--- src/rtl/processor_pkg.sv ---
// processor_pkg
// Shared definitions for the single-issue 8-bit core: opcode encodings,
// FSM state encoding and the run/halt status constants.
// Ports: none (package).
// Optional feature: PROCESSOR_MUL_EN enables the MUL opcode in processor_alu.

package processor_pkg;

    // Opcode encodings (top field of the instruction word)
    localparam logic [3:0] OP_NOP  = 4'b0000;
    localparam logic [3:0] OP_ADD  = 4'b0001;
    localparam logic [3:0] OP_SUB  = 4'b0010;
    localparam logic [3:0] OP_AND  = 4'b0011;
    localparam logic [3:0] OP_OR   = 4'b0100;
    localparam logic [3:0] OP_XOR  = 4'b0101;
    localparam logic [3:0] OP_NOT  = 4'b0110;
    localparam logic [3:0] OP_LOAD = 4'b0111;
    localparam logic [3:0] OP_SHL  = 4'b1000;
    localparam logic [3:0] OP_SHR  = 4'b1001;
    localparam logic [3:0] OP_MOV  = 4'b1010;
    localparam logic [3:0] OP_MUL  = 4'b1011;
    localparam logic [3:0] OP_HALT = 4'b1111;

    // Values driven on status_out
    localparam logic STATUS_START = 1'b1;
    localparam logic STATUS_HALT  = 1'b0;

    // Core FSM states
    typedef enum logic [1:0] {
        EXEC   = 2'd0,
        WAIT   = 2'd1,
        READ   = 2'd2,
        HALTED = 2'd3
    } state_t;

endpackage

--- src/rtl/processor_alu.sv ---
// processor_alu
// Purely combinational ALU for the core. Produces the result of a
// register-to-register opcode and flags whether that opcode writes back.
// Ports:
//   op_i       opcode field
//   a_i, b_i   register operands R[a], R[b]
//   result_o   D-bit result (wraps, no carry out)
//   writeEn_o  1 when op_i is a single-cycle op that writes R[a]
// Optional feature: define PROCESSOR_MUL_EN to add MUL (1011); otherwise
// 1011 is treated like any undefined opcode.

module processor_alu
    import processor_pkg::*;
#(
    parameter int CONTROL_WIDTH = 4,
    parameter int DATA_WIDTH    = 8
) (
    input  logic [CONTROL_WIDTH-1:0] op_i,
    input  logic [DATA_WIDTH-1:0]    a_i,
    input  logic [DATA_WIDTH-1:0]    b_i,
    output logic [DATA_WIDTH-1:0]    result_o,
    output logic                     writeEn_o
);

    // Decode the opcode; anything not listed (NOP, LOAD, HALT, undefined)
    // leaves writeEn_o low so the register file is untouched.
    always_comb begin
        result_o  = '0;
        writeEn_o = 1'b0;
        case (op_i)
            CONTROL_WIDTH'(OP_ADD): begin result_o = a_i + b_i; writeEn_o = 1'b1; end
            CONTROL_WIDTH'(OP_SUB): begin result_o = a_i - b_i; writeEn_o = 1'b1; end
            CONTROL_WIDTH'(OP_AND): begin result_o = a_i & b_i; writeEn_o = 1'b1; end
            CONTROL_WIDTH'(OP_OR):  begin result_o = a_i | b_i; writeEn_o = 1'b1; end
            CONTROL_WIDTH'(OP_XOR): begin result_o = a_i ^ b_i; writeEn_o = 1'b1; end
            CONTROL_WIDTH'(OP_NOT): begin result_o = ~b_i;      writeEn_o = 1'b1; end
            CONTROL_WIDTH'(OP_SHL): begin result_o = a_i << 1;  writeEn_o = 1'b1; end
            CONTROL_WIDTH'(OP_SHR): begin result_o = a_i >> 1;  writeEn_o = 1'b1; end
            CONTROL_WIDTH'(OP_MOV): begin result_o = b_i;       writeEn_o = 1'b1; end
`ifdef PROCESSOR_MUL_EN
            CONTROL_WIDTH'(OP_MUL): begin result_o = a_i * b_i; writeEn_o = 1'b1; end
`endif
            default: ;
        endcase
    end

endmodule

--- src/rtl/processor.sv ---
// processor
// Single-issue 8-bit core: executes one instruction per clock from vector_in
// against a 2**ADDR_WIDTH entry register file. LOAD reads shared memory via a
// request/grant bus arbiter handshake.
// Ports:
//   clk              rising-edge clock
//   reset_in         asynchronous active-high reset
//   vector_in        instruction {op, fld_a, fld_b}
//   data_in          shared-memory read data, valid while granted
//   bus_grant_in     arbiter grant
//   alu_out          registered result of last executed instruction
//   addr_out         registered memory address of current bus read
//   bus_request_out  registered bus request
//   status_out       1 = running, 0 = halted
// Optional feature: PROCESSOR_MUL_EN enables MUL (see processor_alu).

module processor
    import processor_pkg::*;
#(
    parameter int CONTROL_WIDTH = 4,
    parameter int ADDR_WIDTH    = 4,
    parameter int DATA_WIDTH    = 8
) (
    input  logic                                clk,
    input  logic                                reset_in,
    input  logic [CONTROL_WIDTH+2*ADDR_WIDTH-1:0] vector_in,
    input  logic [DATA_WIDTH-1:0]               data_in,
    input  logic                                bus_grant_in,
    output logic [DATA_WIDTH-1:0]               alu_out,
    output logic [ADDR_WIDTH-1:0]               addr_out,
    output logic                                bus_request_out,
    output logic                                status_out
);

    localparam int IW   = CONTROL_WIDTH + 2*ADDR_WIDTH;
    localparam int NREG = 2**ADDR_WIDTH;

    localparam logic [CONTROL_WIDTH-1:0] OpNop  = CONTROL_WIDTH'(OP_NOP);
    localparam logic [CONTROL_WIDTH-1:0] OpLoad = CONTROL_WIDTH'(OP_LOAD);
    localparam logic [CONTROL_WIDTH-1:0] OpHalt = CONTROL_WIDTH'(OP_HALT);

    logic [CONTROL_WIDTH-1:0] op;
    logic [ADDR_WIDTH-1:0]    fldA;
    logic [ADDR_WIDTH-1:0]    fldB;

    logic [DATA_WIDTH-1:0] regFile_q [NREG];
    logic [DATA_WIDTH-1:0] rA;
    logic [DATA_WIDTH-1:0] rB;

    logic [DATA_WIDTH-1:0] aluResult;
    logic                  aluWe;

    state_t                state_q, state_d;
    logic [DATA_WIDTH-1:0] aluOut_q, aluOut_d;
    logic [ADDR_WIDTH-1:0] addr_q, addr_d;
    logic [ADDR_WIDTH-1:0] loadDest_q, loadDest_d;
    logic                  busReq_q, busReq_d;
    logic                  status_q, status_d;

    logic                  regWe;
    logic [ADDR_WIDTH-1:0] regWaddr;
    logic [DATA_WIDTH-1:0] regWdata;
    logic                  wakeOp;

    assign op   = vector_in[IW-1 -: CONTROL_WIDTH];
    assign fldA = vector_in[2*ADDR_WIDTH-1 -: ADDR_WIDTH];
    assign fldB = vector_in[ADDR_WIDTH-1:0];

    // Register reads are asynchronous, so a same-edge write is seen next cycle.
    assign rA = regFile_q[fldA];
    assign rB = regFile_q[fldB];

    // Anything other than NOP/HALT brings a halted core back to life.
    assign wakeOp = (op != OpNop) && (op != OpHalt);

    processor_alu #(
        .CONTROL_WIDTH (CONTROL_WIDTH),
        .DATA_WIDTH    (DATA_WIDTH)
    ) u_alu (
        .op_i      (op),
        .a_i       (rA),
        .b_i       (rB),
        .result_o  (aluResult),
        .writeEn_o (aluWe)
    );

    // FSM state register; reset returns to EXEC, which also aborts a LOAD.
    always_ff @(posedge clk or posedge reset_in) begin
        if (reset_in) begin
            state_q <= EXEC;
        end else begin
            state_q <= state_d;
        end
    end

    // Next-state logic. A waking HALTED core behaves exactly like EXEC,
    // including a LOAD that heads straight into WAIT.
    always_comb begin
        state_d = state_q;
        case (state_q)
            EXEC: begin
                if (op == OpLoad)      state_d = WAIT;
                else if (op == OpHalt) state_d = HALTED;
            end
            WAIT: begin
                if (bus_grant_in) state_d = READ;
            end
            READ: begin
                state_d = bus_grant_in ? EXEC : WAIT;
            end
            HALTED: begin
                if (op == OpLoad) state_d = WAIT;
                else if (wakeOp)  state_d = EXEC;
            end
            default: state_d = EXEC;
        endcase
    end

    // Output/datapath logic: decides what the registered outputs and the
    // register file take on at the coming edge. The LOAD target index is
    // latched at issue because vector_in is ignored while the read is pending.
    always_comb begin
        aluOut_d   = aluOut_q;
        addr_d     = addr_q;
        loadDest_d = loadDest_q;
        busReq_d   = busReq_q;
        status_d   = status_q;
        regWe      = 1'b0;
        regWaddr   = fldA;
        regWdata   = aluResult;
        if ((state_q == EXEC) || ((state_q == HALTED) && wakeOp)) begin
            if (state_q == HALTED) status_d = STATUS_START;
            if (aluWe) begin
                regWe    = 1'b1;
                aluOut_d = aluResult;
            end
            if (op == OpLoad) begin
                addr_d     = fldA;
                loadDest_d = fldB;
                busReq_d   = 1'b1;
            end
            if (op == OpHalt) status_d = STATUS_HALT;
        end else if ((state_q == READ) && bus_grant_in) begin
            regWe    = 1'b1;
            regWaddr = loadDest_q;
            regWdata = data_in;
            aluOut_d = data_in;
            busReq_d = 1'b0;
        end
    end

    // Output registers and register file.
    always_ff @(posedge clk or posedge reset_in) begin
        if (reset_in) begin
            aluOut_q   <= '0;
            addr_q     <= '0;
            loadDest_q <= '0;
            busReq_q   <= 1'b0;
            status_q   <= STATUS_START;
            for (int i = 0; i < NREG; i++) regFile_q[i] <= '0;
        end else begin
            aluOut_q   <= aluOut_d;
            addr_q     <= addr_d;
            loadDest_q <= loadDest_d;
            busReq_q   <= busReq_d;
            status_q   <= status_d;
            if (regWe) regFile_q[regWaddr] <= regWdata;
        end
    end

    assign alu_out         = aluOut_q;
    assign addr_out        = addr_q;
    assign bus_request_out = busReq_q;
    assign status_out      = status_q;

endmodule

--- config.mk ---
export PLATFORM = ihp-sg13g2
export DESIGN_NAME = processor
export DESIGN_NICKNAME = d
export VERILOG_FILES = /design/src/rtl/processor_pkg.sv /design/src/rtl/processor_alu.sv /design/src/rtl/processor.sv
export SDC_FILE = /design/constraint.sdc
export NUM_CORES = 1
export LEC_CHECK = 0
export CAP_MARGIN = 20
export CORE_MARGIN = 22
export CORE_UTILIZATION = 69
export DETAILED_ROUTE_END_ITERATION = 8
export DONT_BUFFER_PORTS = 1
export PLACE_DENSITY = 0.88
export SLEW_MARGIN = 20
export SYNTH_ARGS = -nofsm -noshare
export SYNTH_HDL_FRONTEND = slang
export SYNTH_SLANG_ARGS = --single-unit
--- constraint.sdc ---
create_clock -name clk -period 12.4 [get_ports clk]
set_input_delay 3.72 -clock clk [delete_from_list [all_inputs] [get_ports clk]]
set_output_delay 3.72 -clock clk [all_outputs]
set_load 0.05 [all_outputs]
--- ihp-sg13g2_excerpts/config.mk ---
# Excerpt of ihp-sg13g2/config.mk
# A value set with ?= is a default, which the design's own settings replace.
export DONT_USE_CELLS += \
sg13g2_lgcp_1 \
sg13g2_sighold \
sg13g2_slgcp_1 \
sg13g2_dfrbp_2
export IO_PLACER_V ?= Metal2
export IO_PLACER_H ?= Metal3
export MIN_ROUTING_LAYER    ?= Metal2
export MAX_ROUTING_LAYER    ?= Metal5
--- ihp-sg13g2_excerpts/tech.lef ---
# Excerpt of ihp-sg13g2/lef/sg13g2_tech.lef
LAYER Metal2
  TYPE ROUTING ;
  DIRECTION VERTICAL ;
  PITCH 0.48 ;
  WIDTH 0.20 ;
END Metal2
LAYER Metal3
  TYPE ROUTING ;
  DIRECTION HORIZONTAL ;
  PITCH 0.42 ;
  WIDTH 0.20 ;
END Metal3
LAYER Metal4
  TYPE ROUTING ;
  DIRECTION VERTICAL ;
  PITCH 0.48 ;
  WIDTH 0.20 ;
END Metal4
LAYER Metal5
  TYPE ROUTING ;
  DIRECTION HORIZONTAL ;
  PITCH 0.42 ;
  WIDTH 0.20 ;
END Metal5
# Excerpt of ihp-sg13g2/lef/sg13g2_stdcell.lef
SITE CoreSite
  CLASS CORE ;
  SIZE 0.48 BY 3.78 ;
END CoreSite
--- ihp-sg13g2_excerpts/setRC.tcl ---
# Excerpt of ihp-sg13g2/setRC.tcl
# Resistance in kohm and capacitance in pF, per um of wire. Final timing uses extracted values instead.
set_layer_rc -layer Metal2 -resistance 2.53519E-03 -capacitance 1.69121E-04
set_layer_rc -layer Metal3 -resistance 1.54329E-03 -capacitance 1.82832E-04
set_layer_rc -layer Metal4 -resistance 6.31424E-04 -capacitance 1.66454E-04
set_layer_rc -layer Metal5 -resistance 6.84051E-04 -capacitance 8.57431E-05
set_wire_rc -signal -resistance 2.07259E-03 -capacitance 1.73072E-04
set_wire_rc -clock -resistance 2.48603E-03 -capacitance 1.44812E-04
--- ihp-sg13g2_excerpts/cells.lib ---
/* An excerpt, not the whole library; the values are those that the flow read. Cells: for some kinds
   of gate, the type with the most instances after synthesis of run 1. Some cells of the worst setup
   path after layout of run 1 are included. Delay tables are given for some arcs of that path, cut
   to the rows and columns near its slews and loads. Of an arc's conditions, only those that set its
   delay on the path are kept. Other cells, attributes and tables are omitted. */
/* ihp-sg13g2/lib/sg13g2_stdcell_typ_1p20V_25C.lib */
library (sg13g2_stdcell_typ_1p20V_25C) {
  delay_model : table_lookup;
  capacitive_load_unit (1,pf);
  leakage_power_unit : "1pW";
  time_unit : "1ns";
  voltage_unit : "1V";
  nom_temperature : 25;
  nom_voltage : 1.2;
  operating_conditions (sg13g2_stdcell_typ_1p20V_25C) {
    process : 1;
    temperature : 25;
    voltage : 1.2;
  }
  lu_table_template (TIMING_DELAY_7x7ds1) {
    variable_1 : input_net_transition;
    variable_2 : total_output_net_capacitance;
  }
  cell (sg13g2_a221oi_1) {
    area : 14.5152;
    pin (Y) {
      direction : "output";
      function : "!((A1*A2)+(B1*B2)+C1)";
      timing () {
        related_pin : "A2";
        timing_sense : negative_unate;
        timing_type : combinational;
        when : "(A1 * B1 * !B2 * !C1)";
        cell_rise (TIMING_DELAY_7x7ds1) {
          index_1 ("0.0186, 0.0966");
          index_2 ("0.001, 0.0234");
          values ( \
            "0.118621, 0.318279", \
            "0.148888, 0.349803" \
          );
        }
      }
    }
    pin (A1) {
      direction : "input";
      capacitance : 0.00296655;
      rise_capacitance : 0.00294125;
      fall_capacitance : 0.00299185;
    }
    pin (A2) {
      direction : "input";
      capacitance : 0.00300247;
      rise_capacitance : 0.00305076;
      fall_capacitance : 0.00295419;
    }
    pin (B1) {
      direction : "input";
      capacitance : 0.00292453;
      rise_capacitance : 0.00291621;
      fall_capacitance : 0.00293285;
    }
    pin (B2) {
      direction : "input";
      capacitance : 0.00302059;
      rise_capacitance : 0.00308525;
      fall_capacitance : 0.00295594;
    }
    pin (C1) {
      direction : "input";
      capacitance : 0.0028559;
      rise_capacitance : 0.00293337;
      fall_capacitance : 0.00277843;
    }
  }
  cell (sg13g2_and2_1) {
    area : 9.072;
    pin (X) {
      direction : "output";
      function : "(A*B)";
      timing () {
        related_pin : "B";
        timing_sense : positive_unate;
        timing_type : combinational;
        cell_fall (TIMING_DELAY_7x7ds1) {
          index_1 ("0.0186, 0.0966, 0.174, 0.3294");
          index_2 ("0.001, 0.0234, 0.039");
          values ( \
            "0.0614448, 0.117965, 0.153018", \
            "0.0973659, 0.155017, 0.190214", \
            "0.120862, 0.179861, 0.215178", \
            "0.154212, 0.216689, 0.252002" \
          );
        }
      }
    }
    pin (A) {
      direction : "input";
      capacitance : 0.00254256;
      rise_capacitance : 0.00254437;
      fall_capacitance : 0.00254074;
    }
    pin (B) {
      direction : "input";
      capacitance : 0.00253612;
      rise_capacitance : 0.0025895;
      fall_capacitance : 0.00248274;
    }
  }
  cell (sg13g2_buf_1) {
    area : 7.2576;
    pin (X) {
      direction : "output";
      function : "A";
      timing () {
        related_pin : "A";
        timing_sense : positive_unate;
        timing_type : combinational;
        cell_rise (TIMING_DELAY_7x7ds1) {
          index_1 ("0.0966, 0.174");
          index_2 ("0.0234, 0.039, 0.0648");
          values ( \
            "0.149228, 0.192875, 0.26469", \
            "0.170779, 0.214343, 0.286279" \
          );
        }
      }
    }
    pin (A) {
      direction : "input";
      capacitance : 0.00226339;
      rise_capacitance : 0.00229273;
      fall_capacitance : 0.00223405;
    }
  }
  cell (sg13g2_dfrbpq_1) {
    area : 48.9888;
    cell_leakage_power : 510.516;
    pin (Q) {
      direction : "output";
      function : "IQ";
    }
    pin (CLK) {
      direction : "input";
      capacitance : 0.00276968;
      rise_capacitance : 0.00296935;
      fall_capacitance : 0.00253673;
    }
    pin (D) {
      direction : "input";
      capacitance : 0.00141962;
      rise_capacitance : 0.00140953;
      fall_capacitance : 0.00142972;
    }
    pin (RESET_B) {
      direction : "input";
      capacitance : 0.00508666;
      rise_capacitance : 0.00509659;
      fall_capacitance : 0.00507838;
    }
    ff (IQ,IQN) {
      clear : "RESET_B'";
      clocked_on : "CLK";
      next_state : "D";
    }
  }
  cell (sg13g2_mux4_1) {
    area : 38.1024;
    pin (X) {
      direction : "output";
      function : "(A0*(!S0*!S1))+(A1*(S0*!S1))+(A2*(!S0*S1))+(A3*(S0*S1))";
      timing () {
        related_pin : "A2";
        timing_sense : positive_unate;
        timing_type : combinational;
        cell_fall (TIMING_DELAY_7x7ds1) {
          index_1 ("0.0186, 0.0966, 0.174");
          index_2 ("0.001, 0.0234, 0.039");
          values ( \
            "0.169884, 0.250933, 0.290518", \
            "0.201829, 0.282889, 0.322916", \
            "0.227137, 0.308401, 0.348543" \
          );
        }
      }
    }
    pin (A0) {
      direction : "input";
      capacitance : 0.0027824;
      rise_capacitance : 0.00282588;
      fall_capacitance : 0.00273892;
    }
    pin (A1) {
      direction : "input";
      capacitance : 0.00275974;
      rise_capacitance : 0.00280055;
      fall_capacitance : 0.00271894;
    }
    pin (A2) {
      direction : "input";
      capacitance : 0.00278105;
      rise_capacitance : 0.0028228;
      fall_capacitance : 0.0027393;
    }
    pin (A3) {
      direction : "input";
      capacitance : 0.00284281;
      rise_capacitance : 0.00288339;
      fall_capacitance : 0.00280222;
    }
    pin (S0) {
      direction : "input";
      capacitance : 0.00824878;
      rise_capacitance : 0.00983066;
      fall_capacitance : 0.0066669;
    }
    pin (S1) {
      direction : "input";
      capacitance : 0.00501805;
      rise_capacitance : 0.0050733;
      fall_capacitance : 0.0049628;
    }
  }
  cell (sg13g2_nand2_1) {
    area : 7.2576;
    cell_leakage_power : 81.2456;
    pin (Y) {
      direction : "output";
      function : "!(A*B)";
    }
    pin (A) {
      direction : "input";
      capacitance : 0.00288593;
      rise_capacitance : 0.00292764;
      fall_capacitance : 0.00284422;
    }
    pin (B) {
      direction : "input";
      capacitance : 0.00297812;
      rise_capacitance : 0.00309603;
      fall_capacitance : 0.0028602;
    }
  }
  cell (sg13g2_o21ai_1) {
    area : 9.072;
    cell_leakage_power : 126.64;
    pin (Y) {
      direction : "output";
      function : "!((A1+A2)*B1)";
      timing () {
        related_pin : "A1";
        timing_sense : negative_unate;
        timing_type : combinational;
        cell_fall (TIMING_DELAY_7x7ds1) {
          index_1 ("0.0966, 0.174, 0.3294");
          index_2 ("0.001, 0.0234");
          values ( \
            "0.0732122, 0.176555", \
            "0.089886, 0.206298", \
            "0.11147, 0.254549" \
          );
        }
      }
    }
    pin (A1) {
      direction : "input";
      capacitance : 0.00337155;
      rise_capacitance : 0.00346418;
      fall_capacitance : 0.00327892;
    }
    pin (A2) {
      direction : "input";
      capacitance : 0.0033406;
      rise_capacitance : 0.00352754;
      fall_capacitance : 0.00315366;
    }
    pin (B1) {
      direction : "input";
      capacitance : 0.00320963;
      rise_capacitance : 0.00329962;
      fall_capacitance : 0.00311964;
    }
  }
  cell (sg13g2_xnor2_1) {
    area : 14.5152;
    pin (Y) {
      direction : "output";
      function : "!(A^B)";
      timing () {
        related_pin : "A";
        timing_sense : positive_unate;
        timing_type : combinational;
        when : "B";
        cell_fall (TIMING_DELAY_7x7ds1) {
          index_1 ("0.0186, 0.0966");
          index_2 ("0.001, 0.0234, 0.039");
          values ( \
            "0.071193, 0.16795, 0.232227", \
            "0.106734, 0.203694, 0.26812" \
          );
        }
      }
    }
    pin (A) {
      direction : "input";
      capacitance : 0.00562179;
      rise_capacitance : 0.00565498;
      fall_capacitance : 0.0055886;
    }
    pin (B) {
      direction : "input";
      capacitance : 0.00508831;
      rise_capacitance : 0.00510961;
      fall_capacitance : 0.00506701;
    }
  }
}
# Yosys cells after proc, flatten, opt, wreduce, memory -nomap -nowiden
# Index checks and enable logic that the tools add are counted.
# op_classes
add_sub_neg,2
mul,0
div,0
order_cmp,4
eq_ne,20
shifts,0
muxes,33
bitwise,7
reduce_logical,15
# op_table
cell,count
$bwmux W128,1
$mux W8,10
$pmux W8 S9,1
$bmux W8 S4,2
$demux W8 S4,1
$eq A4 B3 Y1 const B,4
$eq A4 B4 Y1 const B,4
$ge A5 B5 Y1 const B,3
$not A4 Y5,3
$mux W1,10
$mux W2,5
$reduce_or A9 Y1,1
$add A8 B8 Y8,1
$and A8 B8 Y8,1
$eq A4 B2 Y1 const B,2
$mux W4,2
$not A8 Y8,1
$or A8 B8 Y8,1
$pmux W2 S4,1
$reduce_and A2 Y1,4
$sub A8 B8 Y8,1
$xor A8 B8 Y8,1
$ne A2 B2 Y1 const B,3
$ne A3 B3 Y1 const B,2
11 further kinds,16
# totals
ff_bits,148
latchBits,0
mem_bits_rw,0
mem_bits_ro,0
input_bits,23
out_inout_bits,14
mem_count,0

# Logic depth before layout (Yosys ltp)
# Gate-level depths: netlist of run 1.
# depth
ltp_word,11
ltp_mapped,17
mapped_depth_nobuf,11

# By module
# A second synthesis of run 1 with hierarchy kept.
# unflattened
hier_cells,805
hier_area_um2,17365.0
# by_module_without_submodules
module,n_inst,cells_per_inst,area_per_inst_um2
processor,1,568,15050.4
processor_alu,1,237,2314.6

# Worst setup path after synthesis of run 1
# OpenSTA, ideal clock, no wires.
# synth_path
kind,input -> register
startpoint,input vector_in[4]
endpoint,register regFile_q[107] (netlist name)
setup_ns,0.126
arrival_ns,5.666
t_required_ns,12.274
setup_slack_ns,6.608
cell_stages,13
path_cell_list,buf_4 > buf_8 > buf_4 > mux4_1 > mux4_1 > or4_1 > and2_1 > xnor2_1 > a221oi_1 > mux2_1 > buf_2 > buf_1 > o21ai_1
# synth_via
elab_chain_len,9
elab_cells_between_ends,21
# synth_rtl
element,line,text
"start, declared",processor.sv:26,"input logic [CONTROL_WIDTH+2*ADDR_WIDTH-1:0] vector_in,"
$not A4 Y5 (not written as such),processor.sv:70,assign rA = regFile_q[fldA];
$bmux W8 S4,processor.sv:70,
$mux W8 (not written as such) (2 in a row),processor.sv:70,
"$sub A8 B8 Y8, or another cell as far along",processor_alu.sv:32,CONTROL_WIDTH'(OP_SUB): begin result_o = a_i - b_i; writeEn_o = 1'b1; end
$pmux W8 S9,processor_alu.sv:30,case (op_i)
$mux W8,processor.sv:143,end else if ((state_q == READ) && bus_grant_in) begin
$mux W8,processor.sv:131,if ((state_q == EXEC) || ((state_q == HALTED) && wakeOp)) begin
$bwmux W128 *,processor.sv:167,if (regWe) regFile_q[regWaddr] <= regWdata;
"end signal, assigned by index",processor.sv:167,
"end, declared",processor.sv:46,logic [DATA_WIDTH-1:0] regFile_q [NREG];
# Every way passes the cells marked *; elsewhere a longest branch is shown, timed or not. The select of a mux whose other input is x is not followed.
# A chain may end at the register's enable or synchronous reset.

# Worst setup path after layout of run 1
# layout_path
startpoint,input vector_in[3]
endpoint,register regFile_q[51] (netlist name)
# layout_via
elab_chain_len,9
elab_cells_between_ends,14
# layout_rtl
element,line,text
$not A4 Y5 (not written as such) *,processor.sv:71,assign rB = regFile_q[fldB];
$bmux W8 S4 *,processor.sv:71,
$mux W8 (not written as such) * (2 in a row),processor.sv:71,
"$sub A8 B8 Y8, or another cell as far along",processor_alu.sv:32,
$pmux W8 S9 *,processor_alu.sv:30,
$mux W8,processor.sv:143,
$mux W8 *,processor.sv:131,
$bwmux W128 *,processor.sv:167,
# Marks and branches as above.

# Use of the excerpt's cells after synthesis of run 1
# synth_cell_usage
cell,count,total_area_um2
dfrbpq_1,148,7250.3
o21ai_1,109,988.8
nand2_1,105,762.0
mux4_1,69,2629.1
buf_1,58,420.9
and2_1,22,199.6
xnor2_1,15,217.7
a221oi_1,9,130.6
other types (26),415,4972.1
total,950,17571.3

# Cell delays on the worst setup path of the routed design of run 1
# Extracted parasitics: loads include the wires, and delays are computed at the effective capacitance, not at the whole load.
# layout_path_start
kind,input -> register
input_arrival_ns,3.7200
# layout_arcs
cell,pins,edge_in_out,input_wire_delay_ns,input_transition_ns,load_pF,arc_delay_ns
mux2_1,S->X,rise->fall,0.0030,0.0059,0.0078,0.1534
mux4_1,A2->X,fall->fall,0.0001,0.0482,0.0087,0.2099
mux2_1,A0->X,fall->fall,0.0001,0.0542,0.0192,0.1721
buf_1,A->X,fall->fall,0.0003,0.0836,0.0340,0.1598
buf_1,A->X,fall->fall,0.0007,0.1110,0.0360,0.1742
and2_1,B->X,fall->fall,0.0002,0.1172,0.0110,0.1293
and2_1,B->X,fall->fall,0.0001,0.0475,0.0038,0.0819
or4_1,D->X,fall->fall,0.0000,0.0236,0.0126,0.1871
and2_1,B->X,fall->fall,0.0002,0.0722,0.0101,0.1094
xnor2_1,A->Y,fall->fall,0.0001,0.0417,0.0058,0.1025
a221oi_1,A2->Y,fall->rise,0.0001,0.0552,0.0086,0.2011
mux2_1,A1->X,rise->rise,0.0001,0.1709,0.0309,0.2260
buf_1,A->X,rise->rise,0.0009,0.1354,0.0377,0.1996
buf_1,A->X,rise->rise,0.0007,0.1592,0.0463,0.2304
o21ai_1,A1->Y,rise->fall,0.0004,0.1936,0.0057,0.1176
# layout_capture
arrival_ns,6.1812
t_required_ns,12.6377
setup_slack_ns,6.4564

==> summary.md, run 1 <==
| Metric | Value |
|---|---|
| Hold buffer count at cts | `0` |
| Max Used Layer | `Metal5` |
| Final antenna diode count | `0` |
| Psw | `663 uW` |
| Yosys top cell area share | `0.413` |
| Pins over their slew limit | `0` |
| DR DRC count | `0` |
| Vias per std cell | `8.38` |
| Maximum root-to-sink buffer count | `3` |
| Peak VDD IR | `2580 uV` |
| Failing checks | `max-fanout violations` |
| Setup TNS | `0 ns` |
| Synth area leaders | `dfrbpq_1 (41%), mux4_1 (15%), mux2_1 (9.7%)` |
| Area Overhead vs Synth | `6.55%` |
| Min-Delay Startpoint | `regFile_q[123]` |
| CP startpoint | `vector_in[3]` |
| Post-CTS Setup Repair Bufs | `0` |
| Slew HR | `0.817` |
| Num rows | `42` |
| WL/cell | `40.6 um` |
| Die ar. | `41400 um2` |
| Sink Count | `148` |
| Area leader, netlist | `dfrbpq_1` |
| Final Setup Violations | `0` |
| Vias in the first global route | `7899` |
| Die W | `204 um` |
| Synthesized net count | `973` |
| Initial antenna violation count | `0` |
| Hold Fails Final Rpt | `0` |
| Via Count | `8357` |
| Final #Nets | `1010` |
| Sequential power share | `0.467` |
| Fin crit share | `0.479` |
| Comb pwr share | `0.283` |
| Post-route minimum period | `5.94 ns` |
| Cts bufs inserted | `49` |
| Pins over their fanout limit | `1` |
| Share of cells above drive strength 1 | `0.0542` |
| Max-cap violations | `0` |
| Req. time, crit path | `12.64 ns` |
| Pwr dens | `120 nW/um2` |
| Worst Setup Start Kind | `input pin` |
| Die Height | `204 um` |
| Cells after synthesis | `950` |
| Post-cts resize count | `0` |
| Sw frac | `0.294` |
| Crit Path Max Fanout | `17` |
| DR WL Metal4 | `5.06 mm` |
| Reg-to-reg startpoint | `regFile_q[25]` |
| WL final | `40.5 mm` |
| Max Fclk | `168 MHz` |
| Non-Filler Instances | `997` |
| Synth Warn # | `1` |
| Starting DRC count in detailed routing | `889` |
| GRT Overall Usage | `0.129` |
| Worst-margin pin slew | `0.458 ns` |
| Hold crit path type | `flop to flop` |
| Later-pin clock latency in the skew report | `0.38 ns` |
| Synth Flop Type | `dfrbpq_1` |
| Post-route antenna net violation count | `0` |
| Int Pwr | `1590 uW` |
| #FFs+latches synth | `148` |
| Outcome | `complete, but fails checks` |
| Yosys cell types | `34` |
| Post-route total power | `2260 uW` |
| RSZ-0062 raised after global routing | `no` |
| Clock slew at reported path FFs | `0.03 ns` |
| GRT overflow | `0` |
| Tap Cells | `0` |
| Mapped cell area | `17600 um2` |
| Largest net degree at the start of global routing | `38` |
| WS Path Type | `input pin to flop` |
| Detailed-router iteration count before antenna repair | `5` |
| Htree depth | `5` |
| DR WL Metal3 | `16.7 mm` |
| Placeable Area | `25300 um2` |
| Placed cells | `936` |
| LEAKAGE | `0.568 uW` |
| Starting Density | `0.695` |
| Max Clock Skew | `0.0114 ns` |
| Clk pwr share | `0.251` |
| Syn_area_per_cell | `18.5 um2` |
| Sequential area share after synthesis | `0.413` |
| CTS root buf | `buf_8` |
| First-pass GRT wire length | `60.8 mm` |
| Final HPWL DP | `26.5 mm` |
| CTS tree | `done` |
| Fillers | `946` |
| Port buffer count | `0` |
| Crit end category | `flop` |
| Gpl congestion | `0.519` |
| WL Metal2 | `18.6 mm` |
| WP data arrival | `6.18 ns` |
| IO Count | `37` |
[sequential cells by signal, indices dropped and copies added (netlist names)]
register         cells
addr_out             4
alu_out              8
bus_request_out      1
loadDest_q           4
regFile_q          128
state_q              2
status_out           1
[cells in the mapped netlist, types with 3 or more instances]
cell type  count
xnor2_1       15
nand3b_1       8
dfrbpq_1     148
nor2_1        26
or2_1          6
xor2_1         3
mux4_1        69
inv_1         19
mux2_1        94
and3_1         5
buf_8          8
buf_2         21
nor3_1        28
a221oi_1       9
buf_4         10
nand4_1        4
buf_1         58
a21oi_1       37
nor2b_1       10
nand2b_1      58
o21ai_1      109
a22oi_1       30
nand2_1      105
a21o_1         7
and2_1        22
nand3_1       26
[metal layers]
layer / track usage / vias up
Metal4: 0.0243 / 18
Metal3: 0.187 / 679
Metal1: - / 3710
Metal5: 0 / -
Metal2: 0.325 / 3950
[logic make-up after synthesis]
kind of cell,Yosys count,share of synthesized area
buf+inv,118,0.0648
xor+xnor,18,0.0149
flops,148,0.413
compound gates,193,0.107
mux,163,0.247
simple gates,310,0.154
[worst paths after layout]
path | endpoint | slack, ns | cells past startpoint
worst min-delay path | regFile_q[123] | 0.30 | 2
worst max register to register | regFile_q[51] | 9.61 | 15
worst min register to register | regFile_q[123] | 0.30 | 2
max in group asynchronous | alu_out[3] | 7.49 | 7
worst max-delay path | regFile_q[51] | 6.46 | 15
min in group asynchronous | regFile_q[58] | 3.61 | 1
[power groups by stage]
stage	sequential, uW	clock (uW)	combinational (uW)
final	1050	566	637
after global routing	1070	584	680
after detailed placement	1050	0	599
after CTS	1050	562	621
after floorplan	1010	0	515
after global placement	1040	0	579
[stage by stage]
step | hold WS (ns) | util | instance area [um2] | worst slack [ns]
global route | 0.320 | 0.740 | 18700 | 6.28
finish | 0.297 | 0.740 | 18700 | 6.46
detailed placement | 0.287 | 0.678 | 17200 | 6.15
CTS | 0.295 | 0.740 | 18700 | 6.50
floorplan | 0.271 | - | 17600 | 5.95
global placement | 0.282 | 0.678 | 17200 | 6.28
[worst max-delay path: stages]
cell and delay, ns:
mux2_1 0.15, mux4_1 0.21, mux2_1 0.17, buf_1 0.16, buf_1 0.17, and2_1 0.13, and2_1 0.08, or4_1 0.19
and2_1 0.11, xnor2_1 0.10, a221oi_1 0.20, mux2_1 0.23, buf_1 0.20, buf_1 0.23, o21ai_1 0.12
[layout by cell type (no fill, tap or decap), types with 7 or more instances in the layout]
master    Yosys  routed
nor2b_1      10      10
a221oi_1      9       9
mux4_1       69      69
a21oi_1      37      37
nand3_1      26      26
nor3_1       28      28
o21ai_1     109     109
buf_16        2      16
buf_8         8      33
a21o_1        7       7
mux2_1       94      94
nand2_1     105     105
xnor2_1      15      15
dfrbpq_1    148     148
a22oi_1      30      30
buf_1        58      85
and2_1       22      22
nand2b_1     58      58
nand3b_1      8       8
nor2_1       26      26
inv_1        19      31
[final cells by class]
type / instances / area (um2) / share of cell area
clock buffers: 49 / 1500 / 0.0803
inverters: 19 / 103 / 0.00552
repair buffers: 85 / 617 / 0.0329
flip-flops and latches: 148 / 7250 / 0.387
multi-input cells: 684 / 9180 / 0.490
clock inverters: 12 / 65.3 / 0.00349
Power figures use the tool's default switching activity.
==> run 2: changes to the inputs <==
--- a/config.mk
+++ b/config.mk
@@ -7,10 +7,10 @@
 export LEC_CHECK = 0
 export CAP_MARGIN = 20
 export CORE_MARGIN = 22
-export CORE_UTILIZATION = 69
+export CORE_UTILIZATION = 58
 export DETAILED_ROUTE_END_ITERATION = 8
 export DONT_BUFFER_PORTS = 1
-export PLACE_DENSITY = 0.88
+export PLACE_DENSITY = 0.79
 export SLEW_MARGIN = 20
 export SYNTH_ARGS = -nofsm -noshare
 export SYNTH_HDL_FRONTEND = slang
==> constraint.sdc (replaced) <==
create_clock -name clk -period 5.4 [get_ports clk]
set_input_delay 1.62 -clock clk [delete_from_list [all_inputs] [get_ports clk]]
set_output_delay 1.62 -clock clk [all_outputs]
set_load 0.05 [all_outputs]
==> run 2 against run 1 <==
Compared with the run above:
- the flow still finishes with violations (max-fanout violations)
- first-iteration DRC count down 25%
- critical path depth unchanged
- routed wire length down 7.9%
- final cell count down 0.20%
- largest cell class unchanged
==> summary.md, run 2 (same netlist as run 1, synthesis figures left out) <==
| Metric | Value |
|---|---|
| IO Count | `37 (unchanged)` |
| Largest register by flop count | `regFile_q` |
| Pins over their fanout limit | `1 (unchanged)` |
| First-pass GRT wire length | `56.5 mm (-7.0%)` |
| Post-cts resize count | `0 (unchanged)` |
| WL/cell | `37.5 um (-7.7%)` |
| Die ar. | `47600 um2 (+15%)` |
| Die Height | `218 um (+7.1%)` |
| Worst-margin pin slew | `0.439 ns (-0.0192 ns)` |
| GRT overflow | `0 (unchanged)` |
| Sink Count | `148 (unchanged)` |
| Gpl congestion | `0.528 (+1.8%)` |
| Max Fclk | `259 MHz` |
| WS Path Type | `input pin to flop` |
| Most frequent cells in the layout | `dfrbpq_1 (148), o21ai_1 (109), nand2_1 (105)` |
| Comb pwr share | `0.277 (-0.006)` |
| Non-Filler Instances | `995 (-0.20%)` |
| Num rows | `45 (+7.1%)` |
| Gate family responsible for the most delay along the worst path | `buffers and inverters` |
| DR DRC count | `0 (unchanged)` |
| CTS tree | `done` |
| Final antenna diode count | `0 (unchanged)` |
| Final #Nets | `1008 (-0.20%)` |
| Hold buffer count at cts | `0 (unchanged)` |
| WL final | `37.3 mm (-7.9%)` |
| Peak VDD IR | `2570 uV (-0.56%)` |
| Placed cells | `934 (-0.21%)` |
| Setup TNS | `0 ns (unchanged)` |
| RSZ-0062 raised after global routing | `no` |
| DR WL Metal4 | `2.52 mm (-50%)` |
| WP data arrival | `4.10 ns (-2.08 ns)` |
| Pins over their slew limit | `0 (unchanged)` |
| Failing checks | `max-fanout violations` |
| CTS root buf | `buf_8` |
| Maximum root-to-sink buffer count | `3 (unchanged)` |
| Final Cell Area | `18700 um2 (about the same)` |
| Max-cap violations | `0 (unchanged)` |
| Hold Fails Final Rpt | `0 (unchanged)` |
| Starting DRC count in detailed routing | `663 (-25%)` |
| Fillers | `1356 (+43%)` |
| Worst path max stage delay | `0.27 ns (+0.04 ns)` |
| Clock slew at reported path FFs | `0.03 ns (about the same)` |
| Req. time, crit path | `5.64 ns (-7.00 ns)` |
| Final HPWL DP | `26.1 mm (-1.8%)` |
| Vias in the first global route | `7662 (-3.0%)` |
| Outcome | `complete, but fails checks` |
| Later-pin clock latency in the skew report | `0.38 ns (about the same)` |
| Reg-to-reg startpoint | `regFile_q[9]` |
| Placeable Area | `29600 um2 (+17%)` |
| Worst path most repeated cell | `buf_1` |
| Hold crit path type | `flop to flop` |
| Final Setup Violations | `0 (unchanged)` |
| LEAKAGE | `0.821 uW (+44%)` |
| Crit end category | `flop` |
| Die W | `218 um (+7.1%)` |
| Clk pwr share | `0.252 (about the same)` |
| Min-Delay Startpoint | `regFile_q[127]` |
| Largest register FFs | `128 (unchanged)` |
| Port buffer count | `0 (unchanged)` |
| Slew HR | `0.825 (+0.00766)` |
| Cts bufs inserted | `49 (unchanged)` |
| Fin util | `0.633 (-0.107)` |
| Largest net degree at the start of global routing | `38 (unchanged)` |
| Detailed-router iteration count before antenna repair | `5 (unchanged)` |
| Sequential power share | `0.471 (+0.004)` |
| Via Count | `7890 (-5.6%)` |
| Share of cells above drive strength 1 | `0.0543 (+0.000109)` |
| Vias per std cell | `7.93 (-5.4%)` |
| GRT Overall Usage | `0.104 (-0.0252)` |
| Psw | `1450 uW (+120%)` |
| Starting Density | `0.595 (-0.100)` |
| Initial antenna violation count | `0 (unchanged)` |
| Post-route minimum period | `3.86 ns` |
| Pwr dens | `273 nW/um2 (+130%)` |
| CP startpoint | `vector_in[3]` |
| Post-route antenna net violation count | `0 (unchanged)` |
| DR WL Metal3 | `16.4 mm (-1.8%)` |
| Sw frac | `0.284 (-0.0105)` |
| Max Clock Skew | `0.0166 ns (+0.00519 ns)` |
| Tap Cells | `0 (unchanged)` |
| Cell Area, Placed | `17100 um2 (about the same)` |
| WL Metal2 | `18.3 mm (-1.5%)` |
| Fin crit share | `0.715` |
| Post-CTS Setup Repair Bufs | `0 (unchanged)` |
| Worst Setup Start Kind | `input pin` |
| Most common cell after layout, fill and taps aside | `dfrbpq_1` |
| Int Pwr | `3650 uW (+130%)` |
| Htree depth | `5 (unchanged)` |
| CP max stage cell | `nand4_1` |
| Area Overhead vs Synth | `6.46% (about the same)` |
| Crit Path Max Fanout | `17 (unchanged)` |
| Crit-path cells | `mux2_1 > mux4_1 > mux2_1 > buf_1 > buf_1 > o21ai_1 > xnor2_1 > a21o_1 > nand4_1 > nand3_1 > a21oi_2 > nor4_2 > buf_1 > buf_1 > o21ai_1` |
| Crit path buf inv count | `4 (unchanged)` |
-- run 2: final timing paths --
path / endpoint / slack [ns] / cells after the start
setup / recovery: regFile_q[95] / 1.54 / 15
hold / removal: regFile_q[127] / 0.29 / 2
setup reg to reg: regFile_q[95] / 2.60 / 15
hold reg to reg: regFile_q[127] / 0.29 / 2
max in group asynchronous: regFile_q[31] / 2.93 / 5
min in group asynchronous: regFile_q[10] / 1.54 / 1
-- run 2: area by class of cell --
cell class	instances	area [um2]	share of cell area
Multi-Input combinational cell	684	9180	0.491
Timing Repair Buffer	83	602	0.0322
Sequential cell	148	7250	0.388
Inverter	19	103	0.00553
Clock buffer	49	1500	0.0804
Clock inverter	12	65.3	0.00349
-- run 2: per-stage QoR --
stage	total power (uW)	setup WS [ns]	hold slack [ns]
6_report	5100	1.54	0.295
3_5_place_dp	3770	1.21	0.286
5_1_grt	5310	1.38	0.313
3_3_place_gp	3720	1.24	0.282
2_1_floorplan	3500	1.05	0.271
4_1_cts	5080	1.60	0.296
-- run 2: power groups by stage --
stage | clock network (uW) | logic (uW) | registers (uW)
floorplan | 0 | 1180 | 2320
global placement | 0 | 1330 | 2390
detailed placement | 0 | 1370 | 2400
CTS | 1290 | 1390 | 2400
global route | 1340 | 1530 | 2440
finish | 1290 | 1410 | 2400
-- run 2: metal layers --
layer,share of wire,up-vias,GRT usage
Metal5,0.0021,-,0.000219
Metal4,0.067,18,0.00529
Metal3,0.44,411,0.162
Metal2,0.49,3758,0.261
Metal1,-,3703,-
-- run 2: worst register-to-register path, stage by stage, from the launching register on --
cell,delay [ns]
dfrbpq_1,0.20
mux2_1,0.14
mux4_1,0.20
mux2_1,0.15
buf_1,0.15
buf_1,0.18
o21ai_1,0.14
xnor2_1,0.13
a21o_1,0.13
nand4_1,0.27
nand3_1,0.14
a21oi_2,0.09
nor4_2,0.21
buf_1,0.21
buf_1,0.21
o21ai_1,0.10
==> run 3: changes to the inputs <==
--- a/config.mk
+++ b/config.mk
@@ -7,10 +7,10 @@
 export LEC_CHECK = 0
 export CAP_MARGIN = 20
 export CORE_MARGIN = 22
-export CORE_UTILIZATION = 58
+export CORE_UTILIZATION = 64
 export DETAILED_ROUTE_END_ITERATION = 8
 export DONT_BUFFER_PORTS = 1
-export PLACE_DENSITY = 0.79
+export PLACE_DENSITY = 0.83
 export SLEW_MARGIN = 20
 export SYNTH_ARGS = -nofsm -noshare
 export SYNTH_HDL_FRONTEND = slang
==> constraint.sdc (replaced) <==
create_clock -name clk -period 3.7 [get_ports clk]
set_input_delay 1.11 -clock clk [delete_from_list [all_inputs] [get_ports clk]]
set_output_delay 1.11 -clock clk [all_outputs]
set_load 0.05 [all_outputs]
==> run 3 against run 2 <==
Compared with the run above:
- worst setup slack lost 1.0 ns
- sequential share of layout area down 0.19 points
- cell area rose by 0.48%
- the flow still finishes with violations (max-fanout violations)
- core utilization rose by 6.5 points
- largest cell class unchanged
==> summary.md, run 3 (same netlist as run 1, synthesis figures left out) <==
| Metric | Value |
|---|---|
| Outcome | `complete, but fails checks` |
| Failing checks | `max-fanout violations` |
| Max-cap violations | `0 (unchanged)` |
| Max Fclk | `313 MHz` |
| GRT overflow | `0 (unchanged)` |
| GRT Overall Usage | `0.116 (+0.0118)` |
| RSZ-0062 raised after global routing | `no` |
| Die W | `210 um (-3.8%)` |
| Vias in the first global route | `7798 (+1.8%)` |
| WP data arrival | `3.44 ns (-0.66 ns)` |
| Detailed-router iteration count before antenna repair | `5 (unchanged)` |
| Crit end category | `flop` |
| Most common cell after layout, fill and taps aside | `dfrbpq_1` |
| Max Clock Skew | `0.00622 ns (-0.0104 ns)` |
| CTS root buf | `buf_8` |
| Crit path buf inv count | `1 (-3)` |
| Clock slew at reported path FFs | `0.02 ns (about the same)` |
| Maximum root-to-sink buffer count | `3 (unchanged)` |
| Worst setup margin | `0.509 ns (-1.03 ns)` |
| Die ar. | `44000 um2 (-7.5%)` |
| Vias per std cell | `8.01 (+1.0%)` |
| Fillers | `1116 (-18%)` |
| Final antenna diode count | `0 (unchanged)` |
| Most frequent cells in the layout | `dfrbpq_1 (148), o21ai_1 (109), nand2_1 (105)` |
| Post-route antenna net violation count | `0 (unchanged)` |
| Post-cts resize count | `0 (unchanged)` |
| First-pass GRT wire length | `58.4 mm (+3.4%)` |
| WS Path Type | `input pin to flop` |
| Metal4 Use GR | `0.00773 (+0.00244)` |
| Share of cells above drive strength 1 | `0.0619 (+0.00760)` |
| Metal2 usage | `0.298 (+0.0369)` |
| Post-route minimum period | `3.19 ns` |
| CTS tree | `done` |
| Fin crit share | `0.862` |
| WL final | `38.7 mm (+3.7%)` |
| Pins over their fanout limit | `1 (unchanged)` |
| Via Count | `8025 (+1.7%)` |
| Metal3 Usage GRT | `0.173 (+0.0110)` |
| Worst path max stage delay | `0.47 ns (+0.20 ns)` |
| Final #Nets | `1015 (+0.69%)` |
| Hold slack | `0.297 ns (+0.00207 ns)` |
| Grt peak-use layer | `Metal2` |
| Gate family responsible for the most delay along the worst path | `simple AND/OR/NAND/NOR gates` |
| Hold buffer count at cts | `0 (unchanged)` |
| Hold Crit Depth | `2 (unchanged)` |
| Largest register FFs | `128 (unchanged)` |
| Final Cell Area | `18800 um2 (+0.48%)` |
| DR DRC count | `0 (unchanged)` |
| Slew HR | `0.784 (-0.0411)` |
| WL/cell | `38.6 um (+3.0%)` |
| Crit Path Max Fanout | `13 (-4)` |
| Pwr dens | `400 nW/um2 (+47%)` |
| Cell Area, Placed | `17200 um2 (+0.53%)` |
| Num rows | `43 (-4.4%)` |
| Largest net degree at the start of global routing | `38 (unchanged)` |
| Initial antenna violation count | `0 (unchanged)` |
| Worst-margin pin slew | `0.542 ns (+0.103 ns)` |
| Req. time, crit path | `3.95 ns (-1.69 ns)` |
| Hold crit path type | `flop to flop` |
| Post-CTS Setup Repair Bufs | `0 (unchanged)` |
| R2R depth | `14 (-1)` |
| Starting Density | `0.653 (+0.0583)` |
| Final HPWL DP | `26.1 mm (+0.12%)` |
| Tap Cells | `0 (unchanged)` |
| Sink Count | `148 (unchanged)` |
| Placeable Area | `26900 um2 (-8.9%)` |
| CP max stage cell | `nor4_2` |
| Cts bufs inserted | `49 (unchanged)` |
| IO Count | `37 (unchanged)` |
| LEAKAGE | `0.655 uW (-20%)` |
| Register area | `7250 um2 (unchanged)` |
| Multi-input gate area | `9180 um2 (unchanged)` |
| Crit path depth | `12 (-3)` |
| Dpl ws | `0.220 ns (-0.989 ns)` |
| Largest register by flop count | `regFile_q` |
| Later-pin clock latency in the skew report | `0.37 ns (about the same)` |
| Peak VDD IR | `6220 uV (+140%)` |
| Die Height | `210 um (-3.8%)` |
| Htree depth | `5 (unchanged)` |
| Crit-path cells | `nor2b_1 > nand2_1 > and4_1 > a21o_1 > a221oi_1 > or4_1 > nand4_1 > nand3_1 > a21oi_2 > nor4_2 > buf_8 > o21ai_1` |
| Area Overhead vs Synth | `6.98%` |
| Starting DRC count in detailed routing | `774 (+17%)` |
| Final Setup Violations | `0 (unchanged)` |
| Pins over their slew limit | `0 (unchanged)` |
| Port buffer count | `0 (unchanged)` |
| Gpl congestion | `0.512 (-3.0%)` |
| Post-route total power | `7520 uW (+47%)` |
| Setup TNS | `0 ns (unchanged)` |
| Worst Setup Start Kind | `input pin` |
| Hold Fails Final Rpt | `0 (unchanged)` |
run 3: cell count changes in the layout (fill, tap and decap cells not counted), sizes merged:
cell	previous run	this run
buf	132	139
run 3: routing by layer:
metal,vias to the layer above,share of wire,wire length [um]
Metal1,3732,-,-
Metal2,3848,0.50,19200
Metal3,428,0.43,16600
Metal4,17,0.069,2660
Metal5,-,0.0050,194
run 3: worst register-to-register path, stage delays in order (launching register included):
cell and delay, ns:
dfrbpq_1 0.22, mux4_1 0.21, mux2_1 0.12, mux2_1 0.21
buf_1 0.17, buf_1 0.14, nand2_1 0.07, nand3_1 0.06
a21o_1 0.14, nand4_1 0.21, nand3_1 0.14, a21oi_2 0.09
nor4_2 0.47, buf_8 0.21, o21ai_1 0.07
run 3: final timing paths:
| path | start | endpoint | slack (ns) |
|---|---|---|---|
| setup / recovery | vector_in[5] | regFile_q[95] | 0.51 |
| hold / removal | regFile_q[19] | regFile_q[19] | 0.30 |
| setup reg to reg | regFile_q[8] | regFile_q[95] | 1.06 |
| hold reg to reg | regFile_q[19] | regFile_q[19] | 0.30 |
| max in group asynchronous | reset_in | regFile_q[41] | 1.94 |
| min in group asynchronous | reset_in | regFile_q[54] | 0.95 |
run 3: power by group:
part / switching [uW] / internal [uW]
clock: 593 / 1290
sequential: 451 / 3060
combinational: 1120 / 1010
run 3: layout make-up:
cell class | instances | area share
clock inverter | 12 | 0.00347
timing repair buffer | 90 | 0.0368
clock buffer | 49 | 0.0800
multi-input combinational | 684 | 0.488
inverter | 19 | 0.00560
sequential | 148 | 0.386
run 3: stage by stage:
step | instances | utilization
after global placement | 941 | 0.640
after detailed placement | 941 | 0.640
final | 1002 | 0.698
after CTS | 1002 | 0.698
after global routing | 1002 | 0.698
after floorplan | 950 | -
